==> src/rtl/irq_pkg.sv <==
// Shared definitions for the interrupt controller: register word map, FSM states, null ID.
package irq_pkg;

    localparam logic [1:0] REG_PENDING = 2'd0;
    localparam logic [1:0] REG_ENABLE  = 2'd1;
    localparam logic [1:0] REG_CLAIM   = 2'd2;

    localparam int ID_NONE = 0;

    typedef enum logic [1:0] {
        IDLE    = 2'd0,
        REQ     = 2'd1,
        SERVICE = 2'd2
    } irq_state_t;

endpackage

==> src/rtl/irq_controller_if.sv <==
// Data-memory bus slice seen by the interrupt controller: CPU is master, controller is slave.
interface irq_controller_if;
    logic [3:0]  I_addr;
    logic        I_we;
    logic        I_re;
    logic [31:0] I_wdata;
    logic [31:0] O_rdata;

    modport master (output I_addr, output I_we, output I_re, output I_wdata, input O_rdata);
    modport slave  (input I_addr, input I_we, input I_re, input I_wdata, output O_rdata);
endinterface

==> src/rtl/irq_sync.sv <==
// Two-flop synchroniser for asynchronous interrupt lines.
// With IRQ_EDGE_EN defined a third flop provides a one-cycle rising-edge strobe.
module irq_sync #(
    parameter int WIDTH = 1
) (
    input  logic             clk,
    input  logic             rst,
    input  logic [WIDTH-1:0] din,
    output logic [WIDTH-1:0] sync
`ifdef IRQ_EDGE_EN
    ,
    output logic [WIDTH-1:0] rise
`endif
);

    logic [WIDTH-1:0] meta_reg;
    logic [WIDTH-1:0] sync_reg;

    always_ff @(posedge clk or posedge rst) begin
        if (rst) begin
            meta_reg <= '0;
            sync_reg <= '0;
        end else begin
            meta_reg <= din;
            sync_reg <= meta_reg;
        end
    end

    assign sync = sync_reg;

`ifdef IRQ_EDGE_EN
    logic [WIDTH-1:0] prev_reg;

    always_ff @(posedge clk or posedge rst) begin
        if (rst) prev_reg <= '0;
        else     prev_reg <= sync_reg;
    end

    assign rise = sync_reg & ~prev_reg;
`endif

endmodule

==> src/rtl/irq_controller.sv <==
// Platform interrupt controller: pending/enable registers, claim/complete handshake, one IRQ line.
// Define IRQ_EDGE_EN for edge-latched pending bits; default is level mode.
module irq_controller
    import irq_pkg::*;
#(
    parameter int NUM_SRC = 8,
    parameter int ID_W    = 5
) (
    input  logic                I_clk,
    input  logic                I_rst,
    input  logic [NUM_SRC-1:0]  I_src,
    irq_controller_if.slave     bus,
    output logic                O_interrupt
);

    logic [NUM_SRC-1:0] sync2;
    logic [NUM_SRC-1:0] pending_reg, pending_next;
    logic [NUM_SRC-1:0] enable_reg;
    logic [NUM_SRC-1:0] active;
    logic [ID_W-1:0]    in_service_id_reg;
    logic [ID_W-1:0]    claim_id, claim_ret;
    irq_state_t         state_reg, state_next;
    logic [31:0]        rdata_reg, rdata_next;
    logic               interrupt_reg;
    logic [1:0]         reg_sel;
    logic               rd_en, claim_rd, complete_wr;
    logic               unused_bits;

`ifdef IRQ_EDGE_EN
    logic [NUM_SRC-1:0] rise;
    irq_sync #(.WIDTH(NUM_SRC)) u_sync (
        .clk(I_clk), .rst(I_rst), .din(I_src), .sync(sync2), .rise(rise)
    );
`else
    irq_sync #(.WIDTH(NUM_SRC)) u_sync (
        .clk(I_clk), .rst(I_rst), .din(I_src), .sync(sync2)
    );
`endif

    assign reg_sel = bus.I_addr[3:2];
    // A simultaneous write wins; the read half of the cycle is dropped entirely.
    assign rd_en   = bus.I_re & ~bus.I_we;
    assign active  = pending_reg & enable_reg;

    always_comb begin
        claim_id = ID_W'(ID_NONE);
        for (int i = NUM_SRC - 1; i >= 0; i--) begin
            if (active[i]) claim_id = ID_W'(i + 1);
        end
    end

    assign claim_ret   = (state_reg == IDLE) ? ID_W'(ID_NONE) : claim_id;
    assign claim_rd    = rd_en && (reg_sel == REG_CLAIM) && (claim_ret != ID_W'(ID_NONE));
    assign complete_wr = bus.I_we && (reg_sel == REG_CLAIM) && (state_reg == SERVICE)
                      && (bus.I_wdata[ID_W-1:0] == in_service_id_reg);

    for (genvar gi = 0; gi < NUM_SRC; gi++) begin : g_pending
`ifdef IRQ_EDGE_EN
        logic claim_clear;
        assign claim_clear      = claim_rd && (claim_ret == ID_W'(gi + 1));
        assign pending_next[gi] = rise[gi] | (pending_reg[gi] & ~claim_clear);
`else
        // in_service_id is cleared on completion, so this mask is empty outside SERVICE.
        logic in_service;
        assign in_service       = (in_service_id_reg == ID_W'(gi + 1));
        assign pending_next[gi] = sync2[gi] & ~in_service;
`endif
    end

    always_comb begin
        state_next = state_reg;
        case (state_reg)
            IDLE:    if (|active) state_next = REQ;
            REQ: begin
                if (claim_rd)      state_next = SERVICE;
                else if (~|active) state_next = IDLE;
            end
            SERVICE: if (complete_wr) state_next = IDLE;
            default: state_next = IDLE;
        endcase
    end

    always_comb begin
        rdata_next = '0;
        case (reg_sel)
            REG_PENDING: rdata_next = 32'(pending_reg);
            REG_ENABLE:  rdata_next = 32'(enable_reg);
            REG_CLAIM:   rdata_next = 32'(claim_ret);
            default:     rdata_next = '0;
        endcase
    end

    always_ff @(posedge I_clk or posedge I_rst) begin
        if (I_rst) state_reg <= IDLE;
        else       state_reg <= state_next;
    end

    always_ff @(posedge I_clk or posedge I_rst) begin
        if (I_rst) begin
            pending_reg       <= '0;
            enable_reg        <= '0;
            in_service_id_reg <= '0;
            rdata_reg         <= '0;
            interrupt_reg     <= 1'b0;
        end else begin
            pending_reg   <= pending_next;
            interrupt_reg <= (state_reg == REQ) | (state_next == REQ);
            if (bus.I_we && (reg_sel == REG_ENABLE))
                enable_reg <= bus.I_wdata[NUM_SRC-1:0];
            if ((state_reg == REQ) && claim_rd)
                in_service_id_reg <= claim_ret;
            else if (complete_wr)
                in_service_id_reg <= '0;
            if (rd_en)
                rdata_reg <= rdata_next;
        end
    end

    assign bus.O_rdata = rdata_reg;
    assign O_interrupt = interrupt_reg;

    assign unused_bits = ^{bus.I_addr[1:0], bus.I_wdata
`ifdef IRQ_EDGE_EN
                           , sync2
`endif
                          };

endmodule

==> src/flat_wrapper.sv <==
// flat-port wrapper written by rule: the top's interface ports become plain ports
module irq_controller_flat import irq_pkg::*;
#(
    parameter int NUM_SRC = 8,
    parameter int ID_W    = 5
)
  (I_clk, I_rst, I_src, O_interrupt, bus_I_addr, bus_I_we, bus_I_re, bus_I_wdata, bus_O_rdata);
  irq_controller_if bus_i ();
  input  logic I_clk;
  input  logic I_rst;
  input  logic [NUM_SRC-1:0] I_src;
  output logic O_interrupt;
  input wire logic [$bits(bus_i.I_addr)-1:0] bus_I_addr;
  input wire logic [$bits(bus_i.I_we)-1:0] bus_I_we;
  input wire logic [$bits(bus_i.I_re)-1:0] bus_I_re;
  input wire logic [$bits(bus_i.I_wdata)-1:0] bus_I_wdata;
  output wire logic [$bits(bus_i.O_rdata)-1:0] bus_O_rdata;
  assign bus_i.I_addr = bus_I_addr;
  assign bus_i.I_we = bus_I_we;
  assign bus_i.I_re = bus_I_re;
  assign bus_i.I_wdata = bus_I_wdata;
  assign bus_O_rdata = bus_i.O_rdata;
  irq_controller #(.NUM_SRC(NUM_SRC), .ID_W(ID_W)) u_core (.I_clk(I_clk), .I_rst(I_rst), .I_src(I_src), .bus(bus_i), .O_interrupt(O_interrupt));
endmodule
==> config.mk <==
export PLATFORM = ihp-sg13g2
export DESIGN_NAME = irq_controller_flat
export DESIGN_NICKNAME = d
export VERILOG_FILES = /design/src/rtl/irq_pkg.sv /design/src/rtl/irq_controller_if.sv /design/src/rtl/irq_sync.sv /design/src/rtl/irq_controller.sv /design/src/flat_wrapper.sv
export SDC_FILE = /design/constraint.sdc
export NUM_CORES = 1
export LEC_CHECK = 0
export BUFFER_PORTS_ARGS = -buffer_cell sg13g2_buf_2
export CAP_MARGIN = 30
export CORE_ASPECT_RATIO = 1.1
export CORE_MARGIN = 20
export CORE_UTILIZATION = 42
export CTS_CLUSTER_DIAMETER = 200
export CTS_CLUSTER_SIZE = 8
export DETAILED_ROUTE_END_ITERATION = 12
export PLACE_DENSITY = 0.76
export RECOVER_POWER = 100
export SLEW_MARGIN = 20
export SYNTH_ARGS = -nofsm -noshare
export SYNTH_HDL_FRONTEND = slang
export SYNTH_HIERARCHICAL = 1
export SYNTH_SLANG_ARGS = --single-unit
==> constraint.sdc <==
create_clock -name I_clk -period 1.6 [get_ports I_clk]
set_input_delay 0.32 -clock I_clk [delete_from_list [all_inputs] [get_ports I_clk]]
set_output_delay 0.32 -clock I_clk [all_outputs]
set_load 0.01 [all_outputs]
==> results of run 1 <==
## stage by stage
stage / total power, W / hold WS, ns / util (%) / cell area [um2]
2_1_floorplan: 0.00217 / 0.184 / - / 3870
3_3_place_gp: 0.00228 / 0.184 / 47.6 / 4020
3_5_place_dp: 0.00230 / 0.184 / 47.6 / 4020
4_1_cts: 0.00274 / 0.166 / 49.2 / 4150
5_1_grt: 0.00282 / 0.147 / 48.9 / 4130
6_report: 0.00271 / 0.179 / 48.9 / 4130
## per-layer routing
layer | vias up | global-route usage, %
Metal1 | 743 | -
Metal3 | 12 | 7.56
Metal2 | 584 | 11.8
Metal5 | - | 0
Metal4 | 0 | 0
## area by class of cell
cell class	instances	area [um2]
clock buffer	9	131
clock inverter	1	5.44
fill	482	4310
inverter	14	76.2
multi-input combinational	107	1120
sequential	47	2300
tie	24	174
timing repair buffer	40	323
## power by group through the flow
stage	registers, W	clock network, W	logic (W)
after floorplan	0.00189	0	0.000273
after global placement	0.00191	0	0.000368
after detailed placement	0.00192	0	0.000378
after CTS	0.00190	0.000454	0.000382
after global routing	0.00191	0.000492	0.000418
final	0.00190	0.000438	0.000373
## kinds of logic (layout without fill, tap and decap cells)
| group | Yosys count | count (layout) | share of synthesized area [%] |
|---|---|---|---|
| other | 1 | 24 | 0.196 |
| buffers and inverters | 41 | 64 | 7.41 |
| and+or+nand+nor | 57 | 57 | 13.1 |
| muxes | 14 | 14 | 6.87 |
| DFF | 47 | 47 | 62.2 |
| AOI/OAI and AO/OA | 32 | 32 | 8.58 |
| xor gates and xnor gates | 4 | 4 | 1.57 |
## placed cells by master (no fill, tap or decap)
master	instances
xor2_1	4
a22oi_1	6
nor4_1	1
a221oi_1	3
nor2_1	9
nor3_1	1
nand2_1	18
buf_4	9
tielo	24
inv_1	15
nand3b_1	1
nor2b_2	1
nand2b_1	4
dfrbpq_1	47
and2_1	5
nand3_1	6
buf_2	18
and4_1	1
mux2_1	14
nor2b_1	6
buf_1	22
o21ai_1	10
nand4_1	2
a21oi_1	13
or2_1	2
## worst reg2reg max path, delay by kind of cell (launching register included)
kind,cells,stage delay [ns]
and+or+nand+nor,3,0.60
DFF,1,0.23
AOI/OAI and AO/OA,2,0.28
## worst min path at each step
stage	start	end	slack [ns]	cells after the start
global placement	u_core/u_sync/meta_reg[1]	u_core/u_sync/sync[1]	0.18	0
global route	I_src[5]	u_core/u_sync/meta_reg[5]	0.15	1
finish	I_src[5]	u_core/u_sync/meta_reg[5]	0.18	1
CTS	I_src[5]	u_core/u_sync/meta_reg[5]	0.17	1
detailed placement	u_core/u_sync/meta_reg[0]	u_core/u_sync/sync[0]	0.18	0
floorplan	u_core/u_sync/meta_reg[0]	u_core/u_sync/sync[0]	0.18	0
==> metrics.txt, run 1 <==
status completed; wl on Metal2 3.17 mm; die height 138 um; Critical R2R Capture u_core/in_service_id_reg[0]; Final Hold Vio Count 0; Combinational Power Share 13.8%; post-placement setup slack 0.264 ns; Critical Path RT 1.69 ns; Remaining DRCs 0; DR iter-0 viols 41; Max-cap violations 0; wire length on Metal4 45 um; Net Sw Frac 19.7%; core area 8440 um2; Pleak 287 nW; diode count 0; antenna violations before repair 0; clock slew at reported path FFs 0.05 ns; DR top layer Metal4; root buffer cell buf_4; Finished Layout Cells 242; P_sw 0.000535 W; origin of the critical flop-to-flop path u_core/enable_reg[1]; worst r2r path cells 5; Final Critical Period 1.24 ns; Total Routed Length 5.77 mm; RD Place Congestion 0.518; crit path max fanout 6; grt total ovfl 0; Routed Antenna Nets 0; max-fanout violation count 0; Layout area overhead 11.6%; tap cells 0; chip width 129 um; Max Clock Freq 806 MHz; Clock Sinks 47; Yosys warning count 5; crit start category flop; share of cells above drive strength 1 11.6%; Slew headroom 79.5%; post-CTS sizing 0; HPWL Detailed 4.66 mm; Post-Syn Area per Cell 18.9 um2; reg2reg setup slack 0.36 ns; share of the synthesized area in the top cell type 62.2%; worst-path cell chain a22oi_1 -> nand4_1 -> nand3b_1 -> nand2_1 -> o21ai_1; first-pass GRT wire length 8.96 mm; CTS H-tree lvls 3; top-count cell post-synth dfrbpq_1; Longest Clk Path Bufs 2; Vias per Instance 5.53; pin count of the biggest net entering global routing 9; nets@finish 291; wire per inst 23.9 um; placed insts 232; Core Rows 25; CTS tree done; Crit path max-delay family simple AND/OR/NAND/NOR gates; Crit. End Element flop; Mapped Area 3700 um2; critical path depth 5; Slew @ Worst Pin 0.513 ns; PortBufs 30; critical path startpoint u_core/enable_reg[1]; vias in the first global route 1,381; setup TNS 0 ns; Internal Power 0.00218 W; WS Path Type flop to flop; max-slew violations 0; Slowest cell on crit path nand4_1; Synth Flop Type dfrbpq_1; Yosys reg bits 47; CTS buffer count 9; sequential fraction of design power 70.1%; skew final 0.00509 ns; PD cells 657 nW/um2; routed wl Metal3 2.56 mm; Ports 81; gr usage total 4.75%; Clk pwr share 16.2%; Synth area leaders dfrbpq_1, mux2_1, buf_1, nand2_1, a21oi_1; Worst path max stage delay 0.26 ns; CP bufs+invs 0; DR pass1 iterations 4; Synth area leader dfrbpq_1; HP Class input pin to flop; Final WS setup 0.360 ns; ratio of final minimum period to clock period 77.5%; most frequent cells after synthesis dfrbpq_1, buf_1, nand2_1; clock latency on the worst-skew pair 0.23 ns; RSZ-0062 raised after global routing no; VDD IR max 0.00704 V; Setup Buffers After CTS 0; Vias 1,339; initial core utilization 43.8%; Arr. time, crit path 1.33 ns; Distinct cells, synth 24; Final Setup Violations 0; Worst Setup EP u_core/in_service_id_reg[0]; full die area 17,900 um2; CTS Hold Bufs 0; sequential element share of the synthesized area 62.2%; synthesized instance count 196
Note: power is estimated with default switching activity, not from simulation.
==> run 2: changes to the inputs <==
--- a/config.mk
+++ b/config.mk
@@ -13,7 +13,7 @@
 export CTS_CLUSTER_DIAMETER = 200
 export CTS_CLUSTER_SIZE = 8
 export DETAILED_ROUTE_END_ITERATION = 12
-export PLACE_DENSITY = 0.76
+export PLACE_DENSITY = 0.79
 export RECOVER_POWER = 100
 export SLEW_MARGIN = 20
 export SYNTH_ARGS = -nofsm -noshare
==> constraint.sdc (replaced) <==
create_clock -name I_clk -period 1.05 [get_ports I_clk]
set_input_delay 0.21 -clock I_clk [delete_from_list [all_inputs] [get_ports I_clk]]
set_output_delay 0.21 -clock I_clk [all_outputs]
set_load 0.01 [all_outputs]
==> run 2 against run 1 <==
  * Clock skew rose by 0.0027 ns
  * Routed wire length rose by 7.7%
  * Maximum frequency rose by 23%
  * Via count rose by 8.4%
  * Die area did not move
  * Design area rose by 6.9%
  * Total power rose by 57%
  * Combinational power rose by 98%
  * Non-clock buffer count rose by 35
==> metrics.txt, run 2 (synthesis results as in run 1) <==
pin count of the biggest net entering global routing 9 (unchanged); CTS buffer count 9 (unchanged); Longest Clk Path Bufs 2 (unchanged); Final Setup Violations 0 (unchanged); skew final 0.00778 ns (+0.00268 ns); Remaining DRCs 0 (unchanged); Vias 1,452 (+8.4%); clock slew at reported path FFs 0.05 ns (about the same); vias in the first global route 1,454 (+5.3%); CTS tree done; gr usage total 4.87% (+0.12 points); Fillers 478 (-0.83%); VDD IR max 0.0114 V (+62%); Final Hold Vio Count 0 (unchanged); max-fanout violation count 0 (unchanged); RD Place Congestion 0.531 (+2.5%); Clk pwr share 15.9% (-0.3 points); Clock Sinks 47 (unchanged); status completed; wire per inst 22.4 um (-5.9%); Vias per Instance 5.24 (-5.3%); HPWL Detailed 5.06 mm (+8.6%); DR pass1 iterations 4 (unchanged); reg2reg setup slack 0.04 ns (-0.32 ns); origin of the critical flop-to-flop path u_core/enable_reg[5]; wire length on Metal4 223 um (+400%); core area 8440 um2 (unchanged); nets@finish 326 (+12%); antenna violations before repair 0 (unchanged); diode count 0 (unchanged); Max-cap violations 0 (unchanged); Routed Antenna Nets 0 (unchanged); CTS H-tree lvls 3 (unchanged); clock latency on the worst-skew pair 0.23 ns (about the same); max-slew violations 0 (unchanged); ratio of final minimum period to clock period 95.8% (+18 points); post-placement setup slack -0.105 ns (-0.369 ns); die height 138 um (unchanged); Slew headroom 90.0% (+10 points); Total Routed Length 6.22 mm (+7.7%); most frequent cells in the layout buf_1, dfrbpq_1, tielo; worst r2r path cells 7 (+2); sequential fraction of design power 66.8% (-3.3 points); crit start category flop; Final Power 0.00426 W (+57%); Hold Path Origin I_src[0]; Arr. time, crit path 1.12 ns (-0.21 ns); RSZ-0062 raised after global routing yes; Hold EP u_core/u_sync/meta_reg[0]; Crit. End Element flop; DR iter-0 viols 77 (+88%); Combinational Power Share 17.4% (+3.6 points); CTS Hold Bufs 0 (unchanged); grt total ovfl 0 (unchanged); sequential cell area 2310 um2 (+0.16%); Internal Power 0.00339 W (+56%); Hold Crit Depth 1 (unchanged); Net Sw Frac 20.4% (+0.72 points); PortBufs 30 (unchanged); Multi-input gate area 1140 um2 (+2.0%); chip width 129 um (unchanged); full die area 17,900 um2 (unchanged); Final Critical Period 1.01 ns (-0.234 ns); WS Path Type flop to flop; tap cells 0 (unchanged); routed wl Metal3 2.73 mm (+6.8%); Critical R2R Capture u_core/in_service_id_reg[0]; root buffer cell buf_4; Critical Path RT 1.17 ns (-0.52 ns); Final WS setup 0.0440 ns (-0.316 ns); Slew @ Worst Pin 0.251 ns (-0.262 ns); Core Rows 25 (unchanged); Layout area overhead 19.3%; HP Class input pin to flop; wl on Metal2 3.27 mm (+3.0%); first-pass GRT wire length 9.40 mm (+4.9%); PD cells 965 nW/um2 (+47%); share of cells above drive strength 1 12.3% (+0.70 points); Pleak 271 nW (-5.6%); Ports 81 (unchanged); most common cell after layout, fill and taps aside buf_1; P_sw 0.000871 W (+63%); crit path max fanout 3 (-3); initial core utilization 43.8% (unchanged); Max Clock Freq 994 MHz (+23%)
## run 2: final cells by class
cell class,instances,area share (%)
clock buffer,9,2.96
clock inverter,1,0.123
inverter,14,1.73
multi-input combinational,107,25.8
sequential,47,52.2
tie,24,3.95
timing repair buffer,75,13.2
## run 2: worst max-delay path: stages, from the launching register on
cell      delay, ns
dfrbpq_1       0.19
buf_1          0.09
and2_1         0.10
o21ai_1        0.06
a221oi_1       0.22
buf_1          0.13
or2_1          0.08
o21ai_1        0.04
## run 2: how the worst max path moves through the flow
stage	from	end	slack [ns]	cells past startpoint
6_report	u_core/enable_reg[5]	u_core/in_service_id_reg[0]	0.04	7
4_1_cts	u_core/pending_reg[4]	u_core/in_service_id_reg[1]	0.01	6
2_1_floorplan	bus_I_addr[3]	u_core/in_service_id_reg[0]	0.06	5
5_1_grt	u_core/enable_reg[5]	u_core/in_service_id_reg[0]	-0.04	7
3_3_place_gp	bus_I_wdata[2]	u_core/in_service_id_reg[3]	-0.08	6
3_5_place_dp	bus_I_wdata[3]	u_core/in_service_id_reg[3]	-0.10	6
## run 2: through the flow
stage          util (%)  area [um2]  std cells  hold slack (ns)  TNS, ns
2_1_floorplan         -        3870        219            0.184        0
3_3_place_gp       50.3        4250        262            0.184   -0.199
3_5_place_dp       50.3        4250        262            0.187   -0.356
4_1_cts            52.4        4420        276           0.0623        0
5_1_grt            52.3        4410        277           0.0456  -0.0788
6_report           52.3        4410        277           0.0723        0
## run 2: metal layers
metal   global-route usage, %  part of all wire (%)
Metal2                   11.8                    53
Metal3                   7.99                    44
Metal4                      0                   3.6
Metal5                      0                     0
## run 2: repair_timing
| item | in CTS | in global routing |
|---|---|---|
| endpoints found under the setup margin | 4 | 7 |
| gates resized for setup | 1 | 7 |
| setup buffers | 4 | 1 |
| pin swaps | 3 | 8 |
## run 2: power by group through the flow
stage	combinational [W]	clock (W)	sequential, W
after floorplan	0.000416	0	0.00289
after global placement	0.000683	0	0.00286
after detailed placement	0.000702	0	0.00287
after CTS	0.000730	0.000704	0.00284
after global routing	0.000814	0.000765	0.00286
final	0.000740	0.000676	0.00284
==> run 3: changes to the inputs <==
--- a/config.mk
+++ b/config.mk
@@ -9,11 +9,11 @@
 export CAP_MARGIN = 30
 export CORE_ASPECT_RATIO = 1.1
 export CORE_MARGIN = 20
-export CORE_UTILIZATION = 42
+export CORE_UTILIZATION = 28
 export CTS_CLUSTER_DIAMETER = 200
 export CTS_CLUSTER_SIZE = 8
 export DETAILED_ROUTE_END_ITERATION = 12
-export PLACE_DENSITY = 0.79
+export PLACE_DENSITY = 0.58
 export RECOVER_POWER = 100
 export SLEW_MARGIN = 20
 export SYNTH_ARGS = -nofsm -noshare
==> run 3 against run 2 <==
  * Core utilization shrank 18 points
  * Non-clock buffer count shrank 1
  * Maximum frequency shrank 1.6%
  * Design area is the same
  * Sequential power is essentially flat
==> metrics.txt, run 3 (synthesis results as in run 1) <==
status completed; pin count of the biggest net entering global routing 9 (unchanged); Clock Sinks 47 (unchanged); Slew headroom 89.8% (-0.16 points); Max Clock Freq 978 MHz (-1.6%); Arr. time, crit path 1.12 ns (about the same); CTS buffer count 9 (unchanged); root buffer cell buf_4; CTS H-tree lvls 3 (unchanged); vias in the first global route 1,510 (+3.9%); Slew @ Worst Pin 0.255 ns (+0.00393 ns); HPWL Detailed 5.23 mm (+3.4%); most frequent cells in the layout buf_1, dfrbpq_1, tielo; skew final 0.00565 ns (-0.00213 ns); nets@finish 325 (-0.31%); Final Instance Area 4410 um2 (unchanged); DR iter-0 viols 57 (-26%); post-placement setup slack -0.166 ns (-0.0606 ns); tap cells 0 (unchanged); WS Path Type flop to flop; Worst path max stage delay 0.19 ns (-0.03 ns); initial core utilization 29.0% (-15 points); ratio of final minimum period to clock period 97.4% (+1.5 points); Final Hold Vio Count 0 (unchanged); Crit. End Element flop; diode count 0 (unchanged); VDD IR max 0.00581 V (-49%); max-fanout violation count 0 (unchanged); setup TNS 0 ns (unchanged); Worst path most repeated cell buf_2; Fillers 846 (+77%); Area after DPL 4300 um2 (+1.2%); Final WS setup 0.0278 ns (-0.0163 ns); Layout area overhead 19.3% (unchanged); clock latency on the worst-skew pair 0.23 ns (about the same); grt total ovfl 0 (unchanged); DR pass1 iterations 4 (unchanged); Finished Layout Cells 276 (-0.36%); Longest Clk Path Bufs 2 (unchanged); gr usage total 3.76% (-1.1 points); Routed Antenna Nets 0 (unchanged); CTS Hold Bufs 0 (unchanged); crit start category flop; Pleak 538 nW (+98%); Vias per Instance 5.42 (+3.5%); WHS 0.0713 ns (-0.000993 ns); die height 161 um (+16%); PortBufs 30 (unchanged); share of cells above drive strength 1 14.5% (+2.2 points); crit path max fanout 6 (+3); PD cells 967 nW/um2 (+0.17%); chip width 150 um (+16%); placed insts 261 (-0.38%); Remaining DRCs 0 (unchanged); core area 12,800 um2 (+51%); Crit path max-delay family simple AND/OR/NAND/NOR gates; CP bufs+invs 2 (unchanged); first-pass GRT wire length 9.72 mm (+3.4%); Max-cap violations 0 (unchanged); Final Setup Violations 0 (unchanged); HP Class input pin to flop; clock slew at reported path FFs 0.05 ns (about the same); worst-path cell chain a22oi_1 -> nand4_1 -> buf_2 -> nand3b_1 -> buf_2 -> nand2_2 -> o21ai_1; Final Critical Period 1.02 ns (+0.0163 ns); full die area 24,000 um2 (+34%); CTS tree done; RSZ-0062 raised after global routing yes; Total Routed Length 6.44 mm (+3.5%); most common cell after layout, fill and taps aside buf_1; Vias 1,497 (+3.1%); Core Rows 31 (+24%); max-slew violations 0 (unchanged); Critical Path RT 1.15 ns (-0.02 ns); wire per inst 23.3 um (+3.9%); Slowest cell on crit path dfrbpq_1; RD Place Congestion 0.518 (-2.5%); antenna violations before repair 0 (unchanged); Ports 81 (unchanged)
run 3: cell count changes in the layout (fill, tap and decap cells not counted):
cell	change
dfrbpq_1	-1
buf_4	-1
nor2_1	-1
buf_1	-5
nor2_2	+1
dfrbpq_2	+1
buf_2	+5
run 3: worst reg2reg max path, stage by stage, from the launching register on:
cell      delay, ns
dfrbpq_1       0.19
a22oi_1        0.14
nand4_1        0.13
buf_2          0.12
nand3b_1       0.04
buf_2          0.11
nand2_2        0.08
o21ai_1        0.09
run 3: metrics by stage:
stage | power, W | utilization [%]
after global placement | 0.00358 | 33.7
final | 0.00427 | 34.6
after floorplan | 0.00330 | -
after global routing | 0.00445 | 34.6
after detailed placement | 0.00360 | 33.7
after CTS | 0.00430 | 35.1
run 3: repair_timing:
item | CTS | global route
pin swaps | 5 | 5
setup endpoints to repair | 5 | 9
setup buffers | 4 | 2
resized for setup | 2 | 6
run 3: metal layers:
| metal | share of wire (%) | up-vias | routed length [um] | track usage [%] |
|---|---|---|---|---|
| Metal2 | 52 | 665 | 3380 | 8.89 |
| Metal1 | - | 812 | - | - |
| Metal4 | 1.7 | 0 | 108 | 0 |
| Metal5 | 0 | - | 0 | 0 |
| Metal3 | 46 | 20 | 2950 | 6.39 |
run 3: cell type report:
type / instances / area (um2) / share of cell area, %
multi-input cells: 107 / 1140 / 25.9
tie cells: 24 / 174 / 3.95
clock buffers: 9 / 131 / 2.96
repair buffers: 74 / 579 / 13.1
clock inverters: 1 / 5.44 / 0.123
inverters: 14 / 76.2 / 1.73
flip-flops and latches: 47 / 2310 / 52.3
run 3: final timing paths:
kind / from / to / slack (ns) / depth (start not counted)
max: u_core/pending_reg[1] / u_core/in_service_id_reg[0] / 0.03 / 7
max in group asynchronous: I_rst / u_core/state_reg[1] / 0.28 / 4
min reg2reg: u_core/u_sync/meta_reg[1] / u_core/u_sync/sync[1] / 0.19 / 0
min: I_src[6] / u_core/u_sync/meta_reg[6] / 0.07 / 1
min in group asynchronous: I_rst / u_core/pending_reg[6] / 0.27 / 2
max reg2reg: u_core/pending_reg[1] / u_core/in_service_id_reg[0] / 0.03 / 7
run 3: where the power goes:
part | switching [W] | total [W] | internal (W)
Sequential | 0.0000978 | 0.00285 | 0.00275
Clock | 0.000351 | 0.000669 | 0.000317
Combinational | 0.000421 | 0.000754 | 0.000333
